### src/rtl/full_adder_pkg.sv
// Shared constants and helpers for the registered ripple adder.
// Imported by the half-adder cell and the adder top level.
package full_adder_pkg;

  localparam int MAX_WIDTH = 64;

  // Width of {cout, sum}: one carry bit above the operands.
  function automatic int res_width(input int w);
    return w + 1;
  endfunction

endpackage

### src/rtl/full_adder_ha_46_half_adder.sv
// Single-bit half adder, the building block of the adder cell.
// Ports: x, y operands -> s = x ^ y, c = x & y.
module half_adder
  import full_adder_pkg::*;
(
  input  logic x,
  input  logic y,
  output logic s,
  output logic c
);

  assign s = x ^ y;
  assign c = x & y;

endmodule

### src/rtl/full_adder_ha_46.sv
// Registered WIDTH-bit ripple adder; each bit is two half adders plus OR.
// Ports: clk, rst (async high), in_valid, a, b, cin -> sum, cout, out_valid.
module full_adder_ha_46
  import full_adder_pkg::*;
#(
  parameter int WIDTH = 1
) (
  input  logic             clk,
  input  logic             rst,
  input  logic             in_valid,
  input  logic [WIDTH-1:0] a,
  input  logic [WIDTH-1:0] b,
  input  logic             cin,
  output logic [WIDTH-1:0] sum,
  output logic             cout,
  output logic             out_valid
);

  localparam int RW = res_width(WIDTH);

  if (WIDTH < 1 || WIDTH > MAX_WIDTH) begin : g_bad_width
    $error("full_adder_ha_46: WIDTH out of range");
  end

  logic [RW-1:0]    c;
  logic [WIDTH-1:0] p;
  logic [WIDTH-1:0] g1;
  logic [WIDTH-1:0] g2;
  logic [WIDTH-1:0] s;

  assign c[0] = cin;

  for (genvar i = 0; i < WIDTH; i++) begin : g_bit
    half_adder u_ha1 (
      .x (a[i]),
      .y (b[i]),
      .s (p[i]),
      .c (g1[i])
    );
    half_adder u_ha2 (
      .x (p[i]),
      .y (c[i]),
      .s (s[i]),
      .c (g2[i])
    );
    // g1 and g2 are never both set, so OR is the carry merge.
    assign c[i+1] = g1[i] | g2[i];
  end

  logic [WIDTH-1:0] sum_d;
  logic [WIDTH-1:0] sum_q;
  logic             cout_d;
  logic             cout_q;
  logic             valid_d;
  logic             valid_q;

  // Result registers only load on a valid beat; valid itself
  // tracks in_valid every cycle so stale data reads as not fresh.
  always_comb begin
    sum_d   = sum_q;
    cout_d  = cout_q;
    valid_d = in_valid;
    if (in_valid) begin
      sum_d  = s;
      cout_d = c[RW-1];
    end
  end

  always_ff @(posedge clk or posedge rst) begin
    if (rst) begin
      sum_q   <= '0;
      cout_q  <= 1'b0;
      valid_q <= 1'b0;
    end else begin
      sum_q   <= sum_d;
      cout_q  <= cout_d;
      valid_q <= valid_d;
    end
  end

  assign sum       = sum_q;
  assign cout      = cout_q;
  assign out_valid = valid_q;

endmodule

### config.mk
export PLATFORM = asap7
export DESIGN_NAME = full_adder_ha_46
export DESIGN_NICKNAME = d
export VERILOG_FILES = /design/src/rtl/full_adder_pkg.sv /design/src/rtl/full_adder_ha_46_half_adder.sv /design/src/rtl/full_adder_ha_46.sv
export SDC_FILE = /design/constraint.sdc
export NUM_CORES = 1
export LEC_CHECK = 0
export ABC_AREA = 1
export BUFFER_PORTS_ARGS = -buffer_cell BUFx2_ASAP7_75t_R
export CAP_MARGIN = 40
export CELL_PAD_IN_SITES_DETAIL_PLACEMENT = 0
export CELL_PAD_IN_SITES_GLOBAL_PLACEMENT = 1
export CORE_AREA = 1 1 5.1 5.3
export CORNER = WC
export DETAILED_ROUTE_END_ITERATION = 8
export DIE_AREA = 0 0 6.1 6.3
export GPL_ROUTABILITY_DRIVEN = 0
export HOLD_SLACK_MARGIN = 6.0
export PLACE_DENSITY = 0.54
export SLEW_MARGIN = 20
export SYNTH_ARGS = -nofsm -noshare
export SYNTH_HDL_FRONTEND = slang
export SYNTH_SLANG_ARGS = --single-unit
### constraint.sdc
# times in ps, capacitances in fF
create_clock -name clk -period 280 [get_ports clk]
set_input_delay 42 -clock clk [delete_from_list [all_inputs] [get_ports clk]]
set_output_delay 42 -clock clk [all_outputs]
set_load 0.5 [all_outputs]
==> summary.md, run 1 <==
| Metric | Value |
|---|---|
| Power Total | `0.0346 mW` |
| Max Slew Vio Count | `0` |
| First-pass GRT wire length | `75 microns` |
| Worst-margin pin slew | `55.4 ps` |
| Register area | `1.14 sq um` |
| RSZ-0062 raised after global routing | `no` |
| Core Area | `16.4 sq um` |
| Worst skew pair latency | `49 ps` |
| Area growth syn-to-layout | `77.7%` |
| Initial Utilization | `0.156` |
| Post-synth top area cell | `DFFASRHQNx1` |
| Gr ovfl total | `0` |
| Nets | `42` |
| Fill cells | `80` |
| Vias post-DR | `164` |
| Final setup fails | `0` |
| TritonCTS clock tree | `done` |
| Synth warnings | `1` |
| CP Capture Type | `output port` |
| Skew final | `0 ps` |
| DRT antenna net count | `0` |
| Synth area leaders | `DFFASRHQNx1 45%, NAND2x2 23%, FAx1 8.0%` |
| Initial DRC count | `1` |
| Post-Synthesis Cells | `18` |
| CTS max path bufs | `2` |
| Detailed Routing Iterations Pass 1 | `2` |
| # port buffers | `8` |
| Die area | `38.4 sq um` |
| Final worst slack | `39.9 ps` |
| Tot GR Track Use | `0.0175` |
| Root Driver | `BUFx2` |
| Die height | `6.30 microns` |
| CTS Sinks | `3` |
| DR WL/cell | `0.656 microns` |
| Slew margin rel. | `0.827` |
| Via-per-instance ratio | `2.56` |
| Drt total wl | `42 microns` |
| Largest net degree at the start of global routing | `5` |
| Outcome | `finished, final reports clean` |
| Worst IR Drop VDD | `1.91 mV` |
| Vias in the first global route | `196` |
| CP startpoint kind | `register` |
| Number of CTS-inserted buffers | `3` |
| Share of the synthesized area in the top cell type | `0.446` |
| Pre-CTS setup slack | `47.8 ps` |
| CP Data Required Time | `238 ps` |
| Htree depth | `1` |
| TNS Setup | `0 ps` |
| Endpoints failing hold | `0` |
| WS Path Type | `register to output port` |
| Die W | `6.10 microns` |
| Power Dens Cells | `7630 mW/mm^2` |
| IO Pins | `9` |
| Share of post-route cells with drive strength above 1 | `0.618` |
| Period utilisation layout | `0.857` |
| # diodes | `0` |
| Pleak | `33.2 nW` |
| Fmax | `4170 MHz` |
| Avg Cell Area, Syn | `0.142 sq um` |
| Post-synthesis sequential area ratio | `0.446` |
| Clock slew at reported path FFs | `15 ps` |
| WP data arrival | `198 ps` |
| Cell Rows | `15` |
| Synthesized cell area | `2.55 sq um` |
| DPL Wire Length | `38.5 microns` |
| Hold WC Path Type | `input pin to asynchronous set/reset pin` |
| Critical path peak fanout | `2` |
| Multi-input gate area | `0.962 sq um` |
| Number of synthesized register bits | `3` |
| DRC violations left | `0` |
| Fin crit period | `240 ps` |
| Synth cell types | `8` |
| Max Cap Viol | `0` |
path summary, 6_finish.rpt:
check | depth (start not counted) | slack (ps) | start | to
max | 2 | 40 | sum | sum
min | 3 | 25 | rst | out_valid
max reg2reg | 3 | 99 | cout | cout
min reg2reg | 3 | 104 | sum | sum
max in group asynchronous | 3 | 239 | rst | cout
min in group clk | 2 | 33 | in_valid | out_valid
layout by cell type, fill, tap and decap left out, drive strengths merged:
master and n:
BUF 14, INV 7, NAND2 6, DFFASRHQN 3
TIEHI 3, FA 1
per-layer routing:
metal	global-route usage	share of wire	wire (microns)
M2	0.0277	0.33	14
M3	0.0309	0.45	19
M4	0.00917	0.14	6
M5	0.0196	0.048	2
M6	0	0	0
M7	0	0	0
state kept, by name (all words and copies together) (netlist names):
name and cells:
cout 1, out_valid 1, sum 1
cells in the mapped netlist (all sizes together):
library cell	n
NAND2	6
FA	1
INV	7
DFFASRHQN	3
TIEHI	1
power breakdown:
part / total [mW] / internal (mW) / switching [mW]
clock: 0.0163 / 0.0111 / 0.00522
combinational: 0.00832 / 0.00386 / 0.00444
sequential: 0.00996 / 0.00928 / 0.000667
total: 0.0346 / 0.0242 / 0.0103
layout make-up:
class | count | area share
multi-input combinational | 7 | 0.212
sequential | 3 | 0.251
clock buffer | 4 | 0.0643
inverter | 7 | 0.0900
tap | 30 | 0.193
tie | 3 | 0.0289
timing repair buffer | 10 | 0.161
cells by family (layout without fill, tap and decap cells):
| family | after synthesis | after routing | share of synthesized area |
|---|---|---|---|
| other | 1 | 3 | 0.0171 |
| adders and majority gates | 1 | 1 | 0.0800 |
| DFF | 3 | 3 | 0.446 |
| buffers and inverters | 7 | 21 | 0.160 |
| and+or+nand+nor | 6 | 6 | 0.297 |
through the flow:
stage,cell area [sq um],instances,hold WS (ps),util
after floorplan,2.64,20,23.1,-
after global placement,4.10,58,52.0,0.250
after detailed placement,4.10,58,52.2,0.250
after CTS,4.46,63,7.62,0.272
after global routing,4.53,64,25.3,0.276
final,4.53,64,25.4,0.276
critical path, cell delays in order, from the launching register on:
cell	delay, ps
DFFASRHQNx1	97
INVx3	22
BUFx2	29
what timing repair did:
action | CTS | global route
resized for setup | 0 | 0
hold endpoints to repair | 3 | 1
hold buffers | 1 | 1
setup buffers | 0 | 0
Power figures use the tool's default switching activity.
==> run 2, diff against run 1 <==
- ABC_AREA: 1 -> not set
- PLACE_DENSITY: 0.54 -> 0.49
==> summary.md, run 2 <==
| Metric | Value |
|---|---|
| # diodes | `0` |
| Hold WC Path Type | `input pin to asynchronous set/reset pin` |
| Fill cells | `93` |
| WS Path Type | `register to output port` |
| Final setup fails | `0` |
| # port buffers | `8` |
| NetSw | `0.00826 mW` |
| Power Total | `0.0326 mW` |
| Fmax | `4310 MHz` |
| Max Cap Viol | `0` |
| Synth cell types | `7` |
| Via-per-instance ratio | `2.54` |
| Clock slew at reported path FFs | `15 ps` |
| Nets | `37` |
| Gr ovfl total | `0` |
| Commonest non-fill, non-tap cells in the layout | `14 x BUFx2, 3 x DFFASRHQNx1, 3 x TIEHIx1` |
| CP Capture Type | `output port` |
| Top_reg_cell synth | `DFFASRHQNx1` |
| Die W | `6.10 microns` |
| Top-count cell post-synth | `DFFASRHQNx1` |
| Root Driver | `BUFx2` |
| DRT antenna net count | `0` |
| M3 wire len | `13 microns` |
| Synth warnings | `1` |
| Post-synth top area cell | `DFFASRHQNx1` |
| Period utilisation layout | `0.828` |
| Largest net degree at the start of global routing | `6` |
| DR WL/cell | `0.644 microns` |
| Sequential power share | `0.318` |
| Tot GR Track Use | `0.0152` |
| Sw Ratio | `0.253` |
| TNS Setup | `0 ps` |
| First-pass GRT wire length | `61 microns` |
| Number of synthesized register bits | `3` |
| CTS max path bufs | `2` |
| Drt total wl | `38 microns` |
| Post-synthesis sequential area ratio | `0.569` |
| Worst skew pair latency | `50 ps` |
| Skew final | `0 ps` |
| Synthesized cell area | `2.00 sq um` |
| Cell Rows | `15` |
| DPL Wire Length | `34.7 microns` |
| Endpoints failing hold | `0` |
| Commonest non-fill, non-tap cell in the layout | `BUFx2` |
| Vias post-DR | `150` |
| Share of the synthesized area in the top cell type | `0.569` |
| Power Dens Cells | `8190 mW/mm^2` |
| Number of CTS-inserted buffers | `3` |
| Outcome | `finished, final reports clean` |
| Share of post-route cells with drive strength above 1 | `0.621` |
| Clock power share | `0.492` |
| Vias in the first global route | `164` |
| Top layer in use | `M5` |
| Synth area leaders | `DFFASRHQNx1 57%, FAx1 10%, OA21x2 10%` |
| Max Slew Vio Count | `0` |
| Pint | `0.0243 mW` |
| Layout Utilization | `0.243` |
| Worst IR Drop VDD | `1.31 mV` |
| IO Pins | `9` |
| Logic pwr share | `0.191` |
| Top cells by count, synth | `3 x DFFASRHQNx1, 2 x INVx1, 2 x INVx3, 2 x NAND2x1, 2 x OA21x2` |
| Die area | `38.4 sq um` |
| CP startpoint kind | `register` |
| Die height | `6.30 microns` |
| Pleak | `28.0 nW` |
| Initial DRC count | `1` |
| Worst-margin pin slew | `70.8 ps` |
| Reg2reg setup slack | `106 ps` |
| Detailed Routing Iterations Pass 1 | `2` |
| RSZ-0062 raised after global routing | `no` |
| WP data arrival | `190 ps` |
| Htree depth | `1` |
| Slew margin rel. | `0.779` |
| Post-Synthesis Cells | `13` |
| M4 wire len | `7 microns` |
| Fin crit period | `232 ps` |
| CTS Sinks | `3` |
| Initial Utilization | `0.122` |
| CP Data Required Time | `238 ps` |
| Asr flop ratio synth | `1.00` |
| Core Area | `16.4 sq um` |
| DRC violations left | `0` |
| Avg Cell Area, Syn | `0.154 sq um` |
| Area growth syn-to-layout | `99.3%` |
| Wl on M2 | `13 microns` |
| Critical path peak fanout | `2` |
| Postcts setup bufs | `0` |
| TritonCTS clock tree | `done` |
## run 2: cell types whose count changed after synthesis
| cell | change |
|---|---|
| INVx1 | -2 |
| INVx4 | -1 |
| NAND2x2 | -4 |
| OA21x2 | +2 |
## run 2: path summary, 6_finish.rpt
kind	start	endpoint	cells past startpoint
setup / recovery	sum	sum	2
hold / removal	rst	cout	3
setup reg to reg	sum	sum	2
hold reg to reg	cout	cout	2
max in group asynchronous	rst	out_valid	3
min in group clk	in_valid	out_valid	2
## run 2: power by group through the flow
stage          sequential, mW  clock, mW  combinational, mW
4_1_cts                0.0104     0.0163            0.00618
2_1_floorplan          0.0105          0            0.00312
5_1_grt                0.0104     0.0170            0.00663
3_5_place_dp           0.0105          0            0.00599
6_report               0.0104     0.0160            0.00621
3_3_place_gp           0.0105          0            0.00589
## run 2: what timing repair did
action                                  CTS  global route
hold buffers                              1             1
endpoints found under the hold margin     3             1
endpoints found under the setup margin    0             0
resized for setup                         0             0
## run 2: stage by stage
| step | cells | hold slack, ps | setup WS (ps) | instance area, sq um |
|---|---|---|---|---|
| floorplan | 15 | 23.1 | 86.5 | 2.08 |
| global placement | 53 | 52.0 | 47.1 | 3.54 |
| detailed placement | 53 | 52.3 | 40.4 | 3.54 |
| CTS | 58 | 6.05 | 46.2 | 3.91 |
| global route | 59 | 25.7 | 42.3 | 3.98 |
| finish | 59 | 25.5 | 48.1 | 3.98 |
## run 2: cell families after synthesis
group,count (synthesis),share of synthesized area
buf+inv,4,0.117
fa+ha+maj,1,0.102
simple gates,2,0.0876
flops,3,0.569
other cells,1,0.0219
compound gates,2,0.102
## run 2: critical path, stage by stage, from the launching register on
cell	delay, ps
DFFASRHQNx1	95
INVx3	17
BUFx2	27
## run 2: routing by layer
layer | GRT usage | vias to the layer above
M7 | 0 | -
M6 | 0 | 0
M5 | 0.0229 | 0
M4 | 0.0126 | 4
M3 | 0.0212 | 12
M2 | 0.0215 | 72
M1 | - | 62
## run 2: layout make-up
type | instances | area [sq um] | area share
tie | 3 | 0.131 | 0.0330
multi-input combinational | 5 | 0.583 | 0.147
sequential | 3 | 1.14 | 0.286
clock buffer | 4 | 0.292 | 0.0733
tap | 30 | 0.875 | 0.220
timing repair buffer | 10 | 0.729 | 0.183
inverter | 4 | 0.233 | 0.0586
==> run 3, diff against run 2 <==
- PLACE_DENSITY: 0.49 -> 0.5
- clock period: 280 -> 205 ps (I/O delays scaled with it)
==> summary.md, run 3 (same netlist as run 2, synthesis figures left out) <==
| Metric | Value |
|---|---|
| Outcome | `finished, violations left` |
| Failing checks | `setup timing` |
| Root Driver | `BUFx2` |
| Worst-margin pin slew | `67.3 ps` |
| Number of CTS-inserted buffers | `3` |
| TritonCTS clock tree | `done` |
| Core Area | `16.4 sq um` |
| Vias in the first global route | `179` |
| Worst IR Drop VDD | `1.71 mV` |
| Hold WC Path Type | `input pin to asynchronous set/reset pin` |
| M3 wire len | `11 microns` |
| RSZ-0062 raised after global routing | `yes` |
| Via-per-instance ratio | `2.79` |
| Commonest non-fill, non-tap cells in the layout | `13 x BUFx2, 3 x DFFASRHQNx1, 3 x TIEHIx1, 3 x BUFx3` |
| Clock slew at reported path FFs | `14 ps` |
| # port buffers | `8` |
| Critical path peak fanout | `2` |
| Skew final | `0 ps` |
| Pleak | `31.2 nW` |
| Max Cap Viol | `0` |
| Initial Utilization | `0.122` |
| Gr ovfl total | `0` |
| Fin crit period | `217 ps` |
| CTS max path bufs | `2` |
| DPL Wire Length | `30 microns` |
| Final setup fails | `3` |
| Period utilisation layout | `1.06` |
| Fmax | `4610 MHz` |
| Die W | `6.10 microns` |
| Worst skew pair latency | `49 ps` |
| Initial DRC count | `0` |
| CP Capture Type | `output port` |
| CP startpoint kind | `register` |
| Largest net degree at the start of global routing | `6` |
| Htree depth | `1` |
| TNS Setup | `-25.1 ps` |
| Slew margin rel. | `0.790` |
| WP data arrival | `186 ps` |
| Layout Utilization | `0.254` |
| Cell Rows | `15` |
| DRC violations left | `0` |
| Die height | `6.30 microns` |
| Final worst slack | `-12.1 ps` |
| First-pass GRT wire length | `61 microns` |
| Drt total wl | `35 microns` |
| Commonest non-fill, non-tap cell in the layout | `BUFx2` |
| Tot GR Track Use | `0.0148` |
| Nets | `39` |
| WS Path Type | `register to output port` |
| CP Data Required Time | `174 ps` |
| # diodes | `0` |
| DRT antenna net count | `0` |
| Endpoints failing hold | `0` |
| Vias post-DR | `170` |
| CTS Sinks | `3` |
| Die area | `38.4 sq um` |
| M4 wire len | `5 microns` |
| Max Slew Vio Count | `0` |
| DR WL/cell | `0.574 microns` |
| Share of post-route cells with drive strength above 1 | `0.645` |
| Power Dens Cells | `11,000 mW/mm^2` |
| Area growth syn-to-layout | `109%` |
| Detailed Routing Iterations Pass 1 | `1` |
| Wl on M2 | `13 microns` |
| IO Pins | `9` |
## run 3: critical path: stages, from the launching register on
cell and delay, ps:
DFFASRHQNx1 96, INVx3 17, BUFx3 25
## run 3: where the power goes
group	leakage (nW)	internal, mW	switching [mW]	total [mW]
sequential	7.75	0.0133	0.000909	0.0142
clock	3.77	0.0151	0.00648	0.0216
combinational	19.6	0.00628	0.00391	0.0102
## run 3: cell type report
class	count	area [sq um]
Inverter	4	0.233
Tap cell	30	0.875
Timing Repair Buffer	12	0.919
Multi-Input combinational cell	5	0.583
Tie cell	3	0.131
Sequential cell	3	1.14
Fill cell	82	12.2
Clock buffer	4	0.292
## run 3: final timing paths
path                       startpoint         to  slack [ps]  cells after the start
setup / recovery                 cout       cout         -12                      2
hold / removal                    rst  out_valid          16                      3
setup reg to reg                 cout       cout           7                      3
hold reg to reg                   sum        sum         137                      3
max in group asynchronous         rst       cout         175                      3
min in group clk             in_valid  out_valid          20                      2
## run 3: through the flow
step	cell area (sq um)	total power [mW]	instances	worst slack (ps)	hold slack (ps)
after detailed placement	3.54	0.0224	53	-16.6	41.0
after global placement	3.54	0.0224	53	-15.4	40.5
after floorplan	2.08	0.0186	15	22.7	11.9
after CTS	4.17	0.0465	61	-13.5	15.2
after global routing	4.17	0.0480	61	-19.1	15.1
final	4.17	0.0460	61	-12.1	15.5
## run 3: metal layers
metal	vias to the layer above	share of wire	GRT usage
M6	0	0	0
M5	0	0.11	0.0218
M4	5	0.14	0.0126
M7	-	0	0
M3	14	0.31	0.0187
M2	84	0.37	0.0236
M1	67	-	-
## run 3: repair_timing
action / CTS / global route
setup buffers: 2 / 0
setup endpoints to repair: 3 / 3
endpoints found under the hold margin: 4 / 0
gates resized for setup: 3 / 0
hold buffers: 2 / 0
